This design was run with a modified .lib file in place of the original IHP SG13G2 PDK's. Gate delays, capacitances and power were changed (see the excerpt below), so these are not the results of the original IHP SG13G2. The PDK's .lef, .gds and wire RC files are unchanged.

[src/rtl/page_table_pkg.sv]
`default_nettype none
// ============================================================================
// Module   : page_table_pkg
// Brief    : PTE bit positions and walker FSM states shared by page table and TLB
// Revision : 1.0
// ============================================================================
package page_table_pkg;

    localparam int c_pte_valid = 31;
    localparam int c_pte_dirty = 30;
    localparam int c_pte_ref   = 29;

    typedef enum logic [1:0] {
        ST_IDLE   = 2'd0,
        ST_LOOKUP = 2'd1,
        ST_ALLOC  = 2'd2,
        ST_RESP   = 2'd3
    } pt_state_e;

endpackage
`default_nettype wire

[src/rtl/page_table.sv]
`default_nettype none
// ============================================================================
// Module   : page_table
// Brief    : Register-based page table with PTE read, status writeback and
//            optional round-robin fault allocation (macro PT_FAULT_ALLOC_EN)
// Revision : 1.0
// ============================================================================
module page_table
    import page_table_pkg::*;
#(
    parameter int VPN_W = 6,
    parameter int PPN_W = 2
) (
    input  logic             clk,
    input  logic             rst_n,
    input  logic             req_valid,
    output logic             req_ready,
    input  logic             req_write,
    input  logic [VPN_W-1:0] req_vpn,
    input  logic [1:0]       wb_dirty_ref,
    output logic             resp_valid,
    input  logic             resp_ready,
    output logic [31:0]      resp_pte,
    output logic             pg_fault,
    input  logic             cfg_we,
    input  logic [VPN_W-1:0] cfg_vpn,
    input  logic [31:0]      cfg_pte
);

    localparam int          c_entries  = 2**VPN_W;
    localparam logic [31:0] c_pte_mask = (32'h1 << c_pte_valid) | (32'h1 << c_pte_dirty) |
                                         (32'h1 << c_pte_ref)   | ((32'h1 << PPN_W) - 32'h1);

    pt_state_e        r_state;
    logic [31:0]      r_pte [c_entries];
    logic [VPN_W-1:0] r_vpn;
    logic             r_write;
    logic [1:0]       r_wb_dr;
    logic             r_req_ready;
    logic             r_resp_valid;
    logic             r_pg_fault;
    logic [31:0]      r_resp_pte;

    logic             w_accept;
    logic [31:0]      w_lookup_pte;
    logic [31:0]      w_wb_pte;

`ifdef PT_FAULT_ALLOC_EN
    localparam int    c_frames = 2**PPN_W;
    logic [PPN_W-1:0] r_alloc_ptr;
    logic [VPN_W-1:0] r_owner [c_frames];
    logic [c_frames-1:0] r_owner_vld;
    logic [31:0]      w_alloc_pte;

    always_comb begin
        w_alloc_pte              = '0;
        w_alloc_pte[c_pte_valid] = 1'b1;
        w_alloc_pte[c_pte_ref]   = 1'b1;
        w_alloc_pte[PPN_W-1:0]   = r_alloc_ptr;
    end
`endif

    // A table preload occupies the cycle, so new requests are held off while it lands
    assign req_ready  = r_req_ready & ~cfg_we;
    assign resp_valid = r_resp_valid;
    assign resp_pte   = r_resp_pte;
    assign pg_fault   = r_pg_fault;
    assign w_accept   = (r_state == ST_IDLE) && req_valid && req_ready;

    // A preload to the in-flight VPN landing on the lookup edge is forwarded
    always_comb begin
        w_lookup_pte = r_pte[r_vpn];
        if (cfg_we && (cfg_vpn == r_vpn)) begin
            w_lookup_pte = cfg_pte & c_pte_mask;
        end
        w_wb_pte                        = w_lookup_pte;
        w_wb_pte[c_pte_dirty:c_pte_ref] = r_wb_dr;
    end

    always_ff @(posedge clk or negedge rst_n) begin
        if (!rst_n) begin
            r_state      <= ST_IDLE;
            r_vpn        <= '0;
            r_write      <= 1'b0;
            r_wb_dr      <= 2'b00;
            r_req_ready  <= 1'b0;
            r_resp_valid <= 1'b0;
            r_pg_fault   <= 1'b0;
            r_resp_pte   <= '0;
            for (int i = 0; i < c_entries; i++) begin
                r_pte[i] <= '0;
            end
`ifdef PT_FAULT_ALLOC_EN
            r_alloc_ptr <= '0;
            r_owner_vld <= '0;
            for (int i = 0; i < c_frames; i++) begin
                r_owner[i] <= '0;
            end
`endif
        end else begin
            // Preload first; same-edge FSM updates to the same entry take priority
            if (cfg_we) begin
                r_pte[cfg_vpn] <= cfg_pte & c_pte_mask;
`ifdef PT_FAULT_ALLOC_EN
                if (cfg_pte[c_pte_valid]) begin
                    r_owner[cfg_pte[PPN_W-1:0]]     <= cfg_vpn;
                    r_owner_vld[cfg_pte[PPN_W-1:0]] <= 1'b1;
                end
`endif
            end

            case (r_state)
                ST_IDLE: begin
                    if (w_accept) begin
                        r_vpn       <= req_vpn;
                        r_write     <= req_write;
                        r_wb_dr     <= wb_dirty_ref;
                        r_req_ready <= 1'b0;
                        r_state     <= ST_LOOKUP;
                    end else begin
                        r_req_ready <= 1'b1;
                    end
                end
                ST_LOOKUP: begin
                    if (w_lookup_pte[c_pte_valid]) begin
                        if (r_write) begin
                            r_pte[r_vpn] <= w_wb_pte;
                            r_resp_pte   <= w_wb_pte;
                        end else begin
                            r_resp_pte   <= w_lookup_pte;
                        end
                        r_pg_fault   <= 1'b0;
                        r_resp_valid <= 1'b1;
                        r_state      <= ST_RESP;
`ifdef PT_FAULT_ALLOC_EN
                    end else if (!r_write) begin
                        r_state      <= ST_ALLOC;
`endif
                    end else begin
                        r_resp_pte   <= w_lookup_pte;
                        r_pg_fault   <= 1'b1;
                        r_resp_valid <= 1'b1;
                        r_state      <= ST_RESP;
                    end
                end
`ifdef PT_FAULT_ALLOC_EN
                ST_ALLOC: begin
                    // Evict the previous owner before installing, so a self-owner ends valid
                    if (r_owner_vld[r_alloc_ptr]) begin
                        r_pte[r_owner[r_alloc_ptr]][c_pte_valid] <= 1'b0;
                    end
                    r_pte[r_vpn]             <= w_alloc_pte;
                    r_owner[r_alloc_ptr]     <= r_vpn;
                    r_owner_vld[r_alloc_ptr] <= 1'b1;
                    r_alloc_ptr              <= r_alloc_ptr + 1'b1;
                    r_resp_pte               <= w_alloc_pte;
                    r_pg_fault               <= 1'b1;
                    r_resp_valid             <= 1'b1;
                    r_state                  <= ST_RESP;
                end
`endif
                ST_RESP: begin
                    if (resp_ready) begin
                        r_resp_valid <= 1'b0;
                        r_pg_fault   <= 1'b0;
                        r_resp_pte   <= '0;
                        r_req_ready  <= 1'b1;
                        r_state      <= ST_IDLE;
                    end
                end
                default: begin
                    r_state <= ST_IDLE;
                end
            endcase
        end
    end

endmodule
`default_nettype wire
[config.mk]
export PLATFORM = ihp-sg13g2
export DESIGN_NAME = page_table
export DESIGN_NICKNAME = d
export VERILOG_FILES = /design/src/rtl/page_table_pkg.sv /design/src/rtl/page_table.sv
export SDC_FILE = /design/constraint.sdc
export NUM_CORES = 2
export LEC_CHECK = 0
export BUFFER_PORTS_ARGS = -buffer_cell sg13g2_buf_2
export CAP_MARGIN = 20
export CORE_ASPECT_RATIO = 0.5
export CORE_MARGIN = 35
export CORE_UTILIZATION = 55
export CTS_BUF_LIST = sg13g2_buf_8
export DETAILED_ROUTE_END_ITERATION = 12
export GPL_TIMING_DRIVEN = 0
export LIB_FILES = /design/modified/sg13g2_stdcell_typ_1p20V_25C.lib
export PLACE_DENSITY = 0.82
export SYNTH_ARGS = -nofsm -noshare
export SYNTH_HDL_FRONTEND = slang
export SYNTH_SLANG_ARGS = --single-unit
[constraint.sdc]
create_clock -name clk -period 2.2 [get_ports clk]
set_input_delay 0.44 -clock clk [delete_from_list [all_inputs] [get_ports clk]]
set_output_delay 0.44 -clock clk [all_outputs]
set_load 0.05 [all_outputs]
[ihp-sg13g2_excerpts/config.mk]
# Some lines of ihp-sg13g2/config.mk
# A value set with ?= is a default, which the design's own settings replace.
export DONT_USE_CELLS += \
sg13g2_lgcp_1 \
sg13g2_sighold \
sg13g2_slgcp_1 \
sg13g2_dfrbp_2
export IO_PLACER_V ?= Metal2
export IO_PLACER_H ?= Metal3
export MIN_ROUTING_LAYER    ?= Metal2
export MAX_ROUTING_LAYER    ?= Metal5
[ihp-sg13g2_excerpts/tech.lef]
# Some lines of ihp-sg13g2/lef/sg13g2_tech.lef
LAYER Metal1
  TYPE ROUTING ;
  DIRECTION HORIZONTAL ;
  PITCH 0.42 ;
  WIDTH 0.16 ;
END Metal1
LAYER Metal2
  TYPE ROUTING ;
  DIRECTION VERTICAL ;
  PITCH 0.48 ;
  WIDTH 0.20 ;
END Metal2
LAYER Metal3
  TYPE ROUTING ;
  DIRECTION HORIZONTAL ;
  PITCH 0.42 ;
  WIDTH 0.20 ;
END Metal3
LAYER Metal4
  TYPE ROUTING ;
  DIRECTION VERTICAL ;
  PITCH 0.48 ;
  WIDTH 0.20 ;
END Metal4
LAYER Metal5
  TYPE ROUTING ;
  DIRECTION HORIZONTAL ;
  PITCH 0.42 ;
  WIDTH 0.20 ;
END Metal5
# Some lines of ihp-sg13g2/lef/sg13g2_stdcell.lef
SITE CoreSite
  CLASS CORE ;
  SIZE 0.48 BY 3.78 ;
END CoreSite
[ihp-sg13g2_excerpts/setRC.tcl]
# Some lines of ihp-sg13g2/setRC.tcl
# Resistance in kohm and capacitance in pF, per um of wire. Final timing uses extracted values instead.
set_layer_rc -layer Metal2 -resistance 2.53519E-03 -capacitance 1.69121E-04
set_layer_rc -layer Metal3 -resistance 1.54329E-03 -capacitance 1.82832E-04
set_layer_rc -layer Metal4 -resistance 6.31424E-04 -capacitance 1.66454E-04
set_layer_rc -layer Metal5 -resistance 6.84051E-04 -capacitance 8.57431E-05
set_wire_rc -signal -resistance 2.07259E-03 -capacitance 1.73072E-04
set_wire_rc -clock -resistance 2.48603E-03 -capacitance 1.44812E-04
[ihp-sg13g2_excerpts/modified/cells.lib]
/* Modified .lib (not the original IHP SG13G2 values) */
/* Excerpt of the modified library that the flow read. It holds, for a selection of cell families,
   the type with the most total area after synthesis. Some cells of the worst setup path after
   synthesis are included. Some of that path's arcs have their delay table, with only the index
   points near the path's slews and loads. Of an arc's conditions, only those that set its delay on
   the path are kept. The other tables are samples, cut to their first index points. Everything else
   is left out. */
/* /design/modified/sg13g2_stdcell_typ_1p20V_25C.lib (modified) */
library (sg13g2_stdcell_typ_1p20V_25C) {
  delay_model : table_lookup;
  capacitive_load_unit (1,pf);
  leakage_power_unit : "1pW";
  time_unit : "1ns";
  voltage_unit : "1V";
  nom_voltage : 1.2;
  power_lut_template (POWER_7x7ds1) {
    variable_1 : input_transition_time;
    variable_2 : total_output_net_capacitance;
  }
  lu_table_template (TIMING_DELAY_7x7ds1) {
    variable_1 : input_net_transition;
    variable_2 : total_output_net_capacitance;
  }
  power_lut_template (passive_POWER_7x1ds1) {
    variable_1 : input_transition_time;
  }
  cell (sg13g2_a221oi_1) {
    area : 14.5152;
    pin (Y) {
      direction : "output";
      function : "!((A1*A2)+(B1*B2)+C1)";
      max_capacitance : 0.3;
      timing () {
        related_pin : "C1";
        timing_sense : negative_unate;
        timing_type : combinational;
        when : "(!A1 * !A2 * B1 * !B2)";
        cell_fall (TIMING_DELAY_7x7ds1) {
          index_1 ("0.0186, 0.0966, 0.174");
          index_2 ("0.001, 0.0234");
          values ( \
            "0.0181196, 0.0551946", \
            "0.0361773, 0.0887342", \
            "0.045931, 0.11401" \
          );
        }
      }
    }
    pin (A1) {
      direction : "input";
      capacitance : 0.00329287;
    }
    pin (A2) {
      direction : "input";
      capacitance : 0.00333274;
    }
    pin (B1) {
      direction : "input";
      capacitance : 0.00324623;
    }
    pin (B2) {
      direction : "input";
      capacitance : 0.00335285;
    }
    pin (C1) {
      direction : "input";
      capacitance : 0.00317005;
    }
  }
  cell (sg13g2_a22oi_1) {
    area : 10.8486;
    cell_leakage_power : 74.9871;
    pin (Y) {
      direction : "output";
      function : "!((A1*A2)+(B1*B2))";
      max_capacitance : 0.3;
    }
    pin (A1) {
      direction : "input";
      capacitance : 0.00344501;
    }
    pin (A2) {
      direction : "input";
      capacitance : 0.00343622;
    }
    pin (B1) {
      direction : "input";
      capacitance : 0.00337204;
    }
    pin (B2) {
      direction : "input";
      capacitance : 0.00334708;
    }
  }
  cell (sg13g2_and2_1) {
    area : 9.072;
    cell_leakage_power : 82.566;
    pin (X) {
      direction : "output";
      function : "(A*B)";
      max_capacitance : 0.3;
    }
    pin (A) {
      direction : "input";
      capacitance : 0.00269511;
    }
    pin (B) {
      direction : "input";
      capacitance : 0.00268829;
    }
  }
  cell (sg13g2_and4_1) {
    area : 14.5152;
    pin (X) {
      direction : "output";
      function : "(A*B*C*D)";
      max_capacitance : 0.3;
      timing () {
        related_pin : "A";
        timing_sense : positive_unate;
        timing_type : combinational;
        cell_fall (TIMING_DELAY_7x7ds1) {
          index_1 ("0.0186, 0.0966");
          index_2 ("0.001, 0.0234, 0.039");
          values ( \
            "0.0749835, 0.14223, 0.183338", \
            "0.117155, 0.185934, 0.227224" \
          );
        }
      }
    }
    pin (A) {
      direction : "input";
      capacitance : 0.00251196;
    }
    pin (B) {
      direction : "input";
      capacitance : 0.00264554;
    }
    pin (C) {
      direction : "input";
      capacitance : 0.00264066;
    }
    pin (D) {
      direction : "input";
      capacitance : 0.0026491;
    }
  }
  cell (sg13g2_buf_1) {
    area : 7.2576;
    cell_leakage_power : 90.4599;
    pin (X) {
      direction : "output";
      function : "A";
      max_capacitance : 0.3;
    }
    pin (A) {
      direction : "input";
      capacitance : 0.00219549;
    }
  }
  cell (sg13g2_buf_4) {
    area : 14.5152;
    pin (X) {
      direction : "output";
      function : "A";
      max_capacitance : 1.2;
      timing () {
        related_pin : "A";
        timing_sense : positive_unate;
        timing_type : combinational;
        cell_fall (TIMING_DELAY_7x7ds1) {
          index_1 ("0.0186, 0.0966");
          index_2 ("0.001, 0.0936");
          values ( \
            "0.0649424, 0.131712", \
            "0.103839, 0.171657" \
          );
        }
      }
    }
    pin (A) {
      direction : "input";
      capacitance : 0.00359109;
    }
  }
  cell (sg13g2_dfrbpq_1) {
    area : 48.9888;
    cell_leakage_power : 347.151;
    pin (Q) {
      direction : "output";
      function : "IQ";
      max_capacitance : 0.3;
      timing () {
        related_pin : "CLK";
        timing_sense : non_unate;
        timing_type : rising_edge;
        cell_rise (TIMING_DELAY_7x7ds1) {
          index_1 ("0.0186, 0.0966, 0.174");
          index_2 ("0.001, 0.0234");
          values ( \
            "0.148496, 0.210478", \
            "0.184189, 0.246717", \
            "0.208574, 0.270987" \
          );
        }
      }
    }
    pin (CLK) {
      direction : "input";
      capacitance : 0.00362828;
      internal_power () {
        rise_power (passive_POWER_7x1ds1) {
          index_1 ("0.0186, 0.0966");
          values ( \
            "0.0107154, 0.0103407" \
          );
        }
      }
    }
    pin (D) {
      direction : "input";
      capacitance : 0.0018597;
    }
    pin (RESET_B) {
      direction : "input";
      capacitance : 0.00666352;
    }
    ff (IQ,IQN) {
      clear : "RESET_B'";
      clocked_on : "CLK";
      next_state : "D";
    }
  }
  cell (sg13g2_inv_1) {
    area : 5.4432;
    cell_leakage_power : 32.1316;
    pin (Y) {
      direction : "output";
      function : "!(A)";
      max_capacitance : 0.3;
      timing () {
        related_pin : "A";
        timing_sense : negative_unate;
        timing_type : combinational;
        cell_rise (TIMING_DELAY_7x7ds1) {
          index_1 ("0.0186, 0.0966, 0.174");
          index_2 ("0.001, 0.0234, 0.039");
          values ( \
            "0.0236494, 0.0976314, 0.147358", \
            "0.0458084, 0.146486, 0.198193", \
            "0.0568782, 0.185185, 0.242923" \
          );
        }
      }
    }
    pin (A) {
      direction : "input";
      capacitance : 0.0026954;
    }
  }
  cell (sg13g2_mux2_1) {
    area : 18.144;
    cell_leakage_power : 105.926;
    pin (X) {
      direction : "output";
      function : "(!S*A0)+(S*A1)";
      max_capacitance : 0.3;
      timing () {
        related_pin : "S";
        timing_sense : negative_unate;
        timing_type : combinational;
        when : "(A0 * !A1)";
        cell_fall (TIMING_DELAY_7x7ds1) {
          index_1 ("0.0966, 0.174");
          index_2 ("0.001, 0.0234, 0.039");
          values ( \
            "0.146193, 0.202297, 0.233109", \
            "0.164276, 0.22028, 0.251218" \
          );
        }
      }
      internal_power () {
        related_pin : "S";
        rise_power (POWER_7x7ds1) {
          index_1 ("0.0186, 0.0966");
          index_2 ("0.001, 0.0234, 0.039");
          values ( \
            "0.00535529, 0.00557985, 0.00559607", \
            "0.0053014, 0.00551457, 0.00554903" \
          );
        }
      }
    }
    pin (A0) {
      direction : "input";
      capacitance : 0.00261372;
    }
    pin (A1) {
      direction : "input";
      capacitance : 0.00271153;
    }
    pin (S) {
      direction : "input";
      capacitance : 0.00474729;
    }
  }
  cell (sg13g2_nand4_1) {
    area : 10.8864;
    cell_leakage_power : 57.6902;
    pin (Y) {
      direction : "output";
      function : "!(A*B*C*D)";
      max_capacitance : 0.3;
      timing () {
        related_pin : "D";
        timing_sense : negative_unate;
        timing_type : combinational;
        cell_fall (TIMING_DELAY_7x7ds1) {
          index_1 ("0.0186, 0.0966, 0.174");
          index_2 ("0.001, 0.0234");
          values ( \
            "0.0622172, 0.195667", \
            "0.0815955, 0.217489", \
            "0.094875, 0.235077" \
          );
        }
      }
    }
    pin (A) {
      direction : "input";
      capacitance : 0.00321555;
    }
    pin (B) {
      direction : "input";
      capacitance : 0.00337158;
    }
    pin (C) {
      direction : "input";
      capacitance : 0.00339256;
    }
    pin (D) {
      direction : "input";
      capacitance : 0.00335926;
    }
  }
  cell (sg13g2_nor2b_1) {
    area : 9.072;
    cell_leakage_power : 52.1032;
    pin (Y) {
      direction : "output";
      function : "!(A+!B_N)";
      max_capacitance : 0.3;
      internal_power () {
        related_pin : "B_N";
        rise_power (POWER_7x7ds1) {
          index_1 ("0.0186, 0.0966");
          index_2 ("0.001, 0.0234");
          values ( \
            "0.00244487, 0.00253859", \
            "0.00238904, 0.00250901" \
          );
        }
      }
    }
    pin (A) {
      direction : "input";
      capacitance : 0.00292348;
    }
    pin (B_N) {
      direction : "input";
      capacitance : 0.00226593;
    }
  }
  cell (sg13g2_nor4_2) {
    area : 21.7728;
    pin (Y) {
      direction : "output";
      function : "!(A+B+C+D)";
      max_capacitance : 0.6;
      timing () {
        related_pin : "C";
        timing_sense : negative_unate;
        timing_type : combinational;
        cell_rise (TIMING_DELAY_7x7ds1) {
          index_1 ("0.0186, 0.0966");
          index_2 ("0.001, 0.0468");
          values ( \
            "0.103383, 0.414152", \
            "0.130136, 0.443671" \
          );
        }
      }
    }
    pin (A) {
      direction : "input";
      capacitance : 0.00575888;
    }
    pin (B) {
      direction : "input";
      capacitance : 0.00571716;
    }
    pin (C) {
      direction : "input";
      capacitance : 0.00567206;
    }
    pin (D) {
      direction : "input";
      capacitance : 0.00553397;
    }
  }
  cell (sg13g2_o21ai_1) {
    area : 9.072;
    cell_leakage_power : 69.652;
    pin (Y) {
      direction : "output";
      function : "!((A1+A2)*B1)";
      max_capacitance : 0.3;
      timing () {
        related_pin : "A1";
        timing_sense : negative_unate;
        timing_type : combinational;
        cell_rise (TIMING_DELAY_7x7ds1) {
          index_1 ("0.0186, 0.0966");
          index_2 ("0.001, 0.0234, 0.039");
          values ( \
            "0.0494627, 0.165484, 0.244928", \
            "0.0705577, 0.189464, 0.269117" \
          );
        }
      }
    }
    pin (A1) {
      direction : "input";
      capacitance : 0.00316926;
    }
    pin (A2) {
      direction : "input";
      capacitance : 0.00314016;
    }
    pin (B1) {
      direction : "input";
      capacitance : 0.00301705;
    }
  }
  cell (sg13g2_or2_1) {
    area : 9.072;
    cell_leakage_power : 58.5964;
    pin (X) {
      direction : "output";
      function : "(A+B)";
      max_capacitance : 0.3;
      timing () {
        related_pin : "A";
        timing_sense : positive_unate;
        timing_type : combinational;
        cell_rise (TIMING_DELAY_7x7ds1) {
          index_1 ("0.0186, 0.0966, 0.174");
          index_2 ("0.001, 0.0234, 0.039");
          values ( \
            "0.049039, 0.106437, 0.144223", \
            "0.0813714, 0.139224, 0.177057", \
            "0.102222, 0.160832, 0.198629" \
          );
        }
      }
    }
    pin (A) {
      direction : "input";
      capacitance : 0.00311063;
    }
    pin (B) {
      direction : "input";
      capacitance : 0.00289437;
    }
  }
  cell (sg13g2_xnor2_1) {
    area : 14.5152;
    cell_leakage_power : 89.5928;
    pin (Y) {
      direction : "output";
      function : "!(A^B)";
      max_capacitance : 0.3;
      timing () {
        related_pin : "B";
        timing_sense : positive_unate;
        timing_type : combinational;
        when : "A";
        cell_rise (TIMING_DELAY_7x7ds1) {
          index_1 ("0.0186, 0.0966, 0.174");
          index_2 ("0.001, 0.0234");
          values ( \
            "0.0571804, 0.113313", \
            "0.084278, 0.141676", \
            "0.10221, 0.160359" \
          );
        }
      }
    }
    pin (A) {
      direction : "input";
      capacitance : 0.00742076;
    }
    pin (B) {
      direction : "input";
      capacitance : 0.00671657;
    }
  }
}
Results with the modified .lib:
* Use of the excerpt's cells after synthesis *
instances and area
  library cell      number  area of all instances (um^2)
  dfrbpq_1          2094    102582.5
  nor2b_1           1287    11675.7
  mux2_1            635     11521.4
  a22oi_1           891     9666.1
  and2_1            492     4463.4
  buf_1             325     2358.7
  nand4_1           196     2133.7
  a221oi_1          72      1045.1
  buf_4             69      1001.5
  o21ai_1           95      861.8
  and4_1            9       130.6
  nor4_2            6       130.6
  inv_1             22      119.8
  xnor2_1           6       87.1
  or2_1             7       63.5
  other types (22)  742     7899.9
  total             6948    155741.6

* Worst setup path after synthesis, arc by arc *
OpenSTA, ideal clock, no wires.

start of the path
  kind = input-to-reg
  input arrival = 0.4400 ns

arcs
  library cell  pins     transitions   slew at the input (ns)  output load (pF)  arc delay (ns)
  buf_4         A -> X   rise -> rise  0.0000                  0.0297            0.0877
  xnor2_1       B -> Y   rise -> rise  0.0476                  0.0035            0.0736
  nand4_1       D -> Y   rise -> fall  0.0535                  0.0083            0.1146
  nor2_2        B -> Y   fall -> rise  0.0986                  0.0084            0.0894
  buf_8         A -> X   rise -> rise  0.0745                  0.0299            0.0982
  a221oi_1      C1 -> Y  rise -> fall  0.0320                  0.0025            0.0239
  and4_1        A -> X   fall -> fall  0.0491                  0.0034            0.0989
  buf_4         A -> X   fall -> fall  0.0305                  0.0098            0.0773
  a21o_2        A1 -> X  fall -> fall  0.0242                  0.0163            0.1035
  buf_16        A -> X   fall -> fall  0.0363                  0.0797            0.0890
  buf_16        A -> X   fall -> fall  0.0325                  0.0581            0.0831
  nor4_2        C -> Y   fall -> rise  0.0283                  0.0096            0.1650
  mux2_1        S -> X   rise -> fall  0.1722                  0.0019            0.1660

at the end point
  arrival time = 1.7102 ns
  data required time = 2.0852 ns
  setup slack = 0.3749 ns

Results with the modified .lib:
==> reports/qor.txt <==
DRT
--------------------------------------------------------------------------------------------------------
DR vias/cell                                                                                        8.99
WL Metal3                                                                                      258000 µm
1st-iter DRT viols                                                                                 12478
Final routed wirelength across all metal layers                                                596000 µm
Count of nets left with antenna violations after detail routing                                        0
Average wire per cell in the routed design                                                       70.7 µm
Metal2 wire length                                                                             192000 µm
Routed wire length on Metal4                                                                    98600 µm
First-pass iteration count of the detailed router                                                      6
Number of remaining DRC errors                                                                         0
Via count of the routed design                                                                     75880

STA
--------------------------------------------------------------------------------------------------------
Final-report setup violation count                                                                   114
Worst setup skew after layout                                                                  0.0239 ns
Slew at the pin closest to its max-slew limit                                                   0.750 ns
Number of hold-slack violations in the final timing report                                             0
Min cycle time layout                                                                            2.73 ns
Max-slew violation count                                                                               0
Max-fanout violation count                                                                             1
Min setup slack post-route                                                                     -0.531 ns
Unrepaired setup endpoints after global routing                                                      yes
Max frequency                                                                                    366 MHz
Period utilisation layout                                                                           124%
Relative slew slack                                                                                70.1%
Sum Neg Setup Slack                                                                            -10.09 ns

FINAL LAYOUT
--------------------------------------------------------------------------------------------------------
Area of all placed cells without fillers                                                      181000 µm²
Layout net count                                                                                    8467
Storage element area                                                                          103000 µm²
Number of inserted filler cells in the final layout                                                11156
Fraction of final layout cells with drive strength greater than 1                                  14.8%
Area used by multi-input combinational logic                                                   46800 µm²
Layout overhead on the synthesized area                                                            16.2%

SYNTHESIS
--------------------------------------------------------------------------------------------------------
Most common cell in the synthesized netlist                                                 sg13g2_dfrbpq_1
#FFs+latches synth                                                                                  2094
Mapped Nets                                                                                         7000
Cell Area, Synth                                                                              156000 µm²
Fraction of post-synthesis cell area in the top cell type by area                                  65.9%
Post-synthesis cell type with the largest combined area                                     sg13g2_dfrbpq_1
Proportion of synthesized chip area in sequential cells                                            65.9%
Cell count after synthesis                                                                          6948
Most common library cells after synthesis                                                   sg13g2_dfrbpq_1, sg13g2_nor2b_1, sg13g2_a22oi_1, sg13g2_mux2_1, sg13g2_and2_1
Most used DFF post-synth                                                                    sg13g2_dfrbpq_1
Post-Syn Area per Cell                                                                          22.4 µm²
Top cells by area, synth                                                                    sg13g2_dfrbpq_1, sg13g2_nor2b_1, sg13g2_mux2_1
Unique cell type count in the Yosys netlist                                                           37
Number of warnings issued by yosys                                                                     1

CRITICAL PATH
--------------------------------------------------------------------------------------------------------
Worst R2R Setup Slack                                                                           -0.53 ns
Critical Path Fanout Max                                                                               8
Endpoint type of the worst setup path                                                           register
Crit start category                                                                             register
Data required time at the worst endpoint                                                         2.62 ns
Critical path class                                                                         register to register
Worst path arrival time                                                                          3.15 ns

GLOBAL ROUTE
--------------------------------------------------------------------------------------------------------
All-layer global routing usage                                                                     19.5%
Pin count of the biggest net entering global routing                                                  17
Number of global-route vias before repair                                                          68347
Wire length of the first global-routing pass                                                   753000 µm
Grt ovf                                                                                                0
Antenna violations before repair                                                                       5

CTS
--------------------------------------------------------------------------------------------------------
Buffer depth of the longest clock path                                                                 4
CTS tree                                                                                           built
TritonCTS Buffers                                                                                    343
Post-CTS clock slew at the launch and capture registers of the worst setup and hold paths        0.04 ns
Clock Tree Root                                                                             sg13g2_buf_8
Clock latency at the later pin of the worst-skew pair                                            0.54 ns
Number of H-tree branching levels                                                                      6
Sink Count                                                                                          2094

POWER AND IR DROP
--------------------------------------------------------------------------------------------------------
Power density over the cells                                                                  537 nW/µm²
Lkg Pwr                                                                                          3830 nW
Maximum VDD drop                                                                                 13.4 mV
Final total power                                                                                97.2 mW

PLACEMENT
--------------------------------------------------------------------------------------------------------
Gp weighted congestion                                                                             0.602
Buffers added on ports                                                                                47
Placement Cell Area                                                                           163000 µm²
Detail Placement HPWL                                                                          440000 µm

RUN
--------------------------------------------------------------------------------------------------------
Max-capacitance violation count                                                                        0

FLOORPLAN
--------------------------------------------------------------------------------------------------------
Initial Utilization                                                                                55.9%
Die area                                                                                      367000 µm²
Placement Rows                                                                                        98
Tapcells inserted                                                                                      0
Die Y-Extent                                                                                      446 µm
Core area                                                                                     279000 µm²
I/O Pins                                                                                              87
Horizontal extent of the die                                                                      823 µm

OUTCOME
--------------------------------------------------------------------------------------------------------
Outcome                                                                                     finished, violations left
Violations in the final reports                                                             max-fanout violations, negative setup slack

WORST HOLD PATH
--------------------------------------------------------------------------------------------------------
Classification of the worst-slack hold path                                                 input port to register

## placed cells by master, fill, tap and decap left out, types with 43 or more instances in the layout
master	count
sg13g2_a21oi_1	43
sg13g2_a221oi_1	72
sg13g2_a22oi_1	891
sg13g2_and2_1	489
sg13g2_buf_1	1032
sg13g2_buf_16	147
sg13g2_buf_2	306
sg13g2_buf_4	145
sg13g2_buf_8	523
sg13g2_dfrbpq_1	2094
sg13g2_mux2_1	632
sg13g2_nand2_1	121
sg13g2_nand4_1	196
sg13g2_nor2_1	82
sg13g2_nor2b_1	1285
sg13g2_nor3_2	62
sg13g2_o21ai_1	95
## critical path, cell delays in order (launching register included)
cell,delay (ns)
sg13g2_dfrbpq_1,0.18
sg13g2_buf_4,0.14
sg13g2_buf_2,0.18
sg13g2_buf_2,0.23
sg13g2_nor3_1,0.08
sg13g2_buf_2,0.23
sg13g2_buf_1,0.26
sg13g2_buf_2,0.33
sg13g2_a22oi_1,0.30
sg13g2_nand4_1,0.35
sg13g2_nor3_2,0.25
sg13g2_o21ai_1,0.07
## stage by stage
step / std cells / worst slack, ns / utilization [%] / hold slack (ns)
global placement: 6995 / -30.22 / 56.1 / 0.242
finish: 8436 / -0.531 / 65.0 / 0.0581
global route: 8434 / -0.365 / 65.0 / 0.00128
CTS: 8328 / -0.462 / 63.9 / 0.000515
detailed placement: 7871 / -2.98 / 58.3 / 0.245
floorplan: 6948 / 0.375 / - / 0.255
## power breakdown
group / internal [mW] / switching (mW)
sequential: 51.3 / 0.452
combinational: 6.92 / 19.5
clock: 7.53 / 11.5
## sequential cells by signal (all words and copies together) (netlist names)
signal / flops
r_pte: 2048
resp_pte: 32
r_vpn: 6
r_state: 2
r_wb_dr: 2
pg_fault: 1
r_req_ready: 1
r_write: 1
resp_valid: 1
## repair_timing
action	CTS	global route
endpoints found under the setup margin	188	156
hold buffers	1	0
pin swaps	167	175
gates resized for setup	903	214
hold endpoints to repair	1	0
setup buffers	101	119
gates cloned	0	0
## kinds of logic (layout without fill, tap and decap cells)
group           count (synthesis)  count (layout)  synth area share (%)
compound gates               1131            1131                  7.90
xor+xnor                        6               6                0.0559
buf+inv                       696            2181                  4.21
flops                        2094            2094                  65.9
mux                           651             651                  7.79
other cells                     0               3                     0
simple gates                 2370            2370                  14.2
## final timing paths
kind                                               start                        to  depth (start not counted)
worst max-delay path                r_vpn[5]$_DFFE_PN0P_  resp_pte[25]$_DFFE_PN0P_                         11
worst min-delay path                          req_vpn[0]      r_vpn[0]$_DFFE_PN0P_                          3
worst max register to register      r_vpn[5]$_DFFE_PN0P_  resp_pte[25]$_DFFE_PN0P_                         11
worst min register to register  resp_pte[10]$_DFFE_PN0P_  resp_pte[10]$_DFFE_PN0P_                          2
max in group asynchronous                          rst_n     r_pte[1825]$_DFF_PN0_                          7
min in group asynchronous                          rst_n       r_pte[52]$_DFF_PN0_                          3
## layout make-up
| cell class | instances | area share, % |
|---|---|---|
| Inverter | 25 | 0.0822 |
| Buffer | 659 | 4.77 |
| Multi-Input combinational cell | 4158 | 25.9 |
| Clock inverter | 2 | 0.00601 |
| Clock buffer | 361 | 4.70 |
| Sequential cell | 2094 | 56.7 |
| Timing Repair Buffer | 1134 | 7.87 |
| Antenna cell | 3 | 0.00902 |
## layer usage
layer   share of wire [%]  global-route usage, %
Metal5                7.9                   4.15
Metal4                 17                   5.92
Metal3                 43                   32.7
Metal2                 32                   35.6
Note: power is estimated with default switching activity, not from simulation.
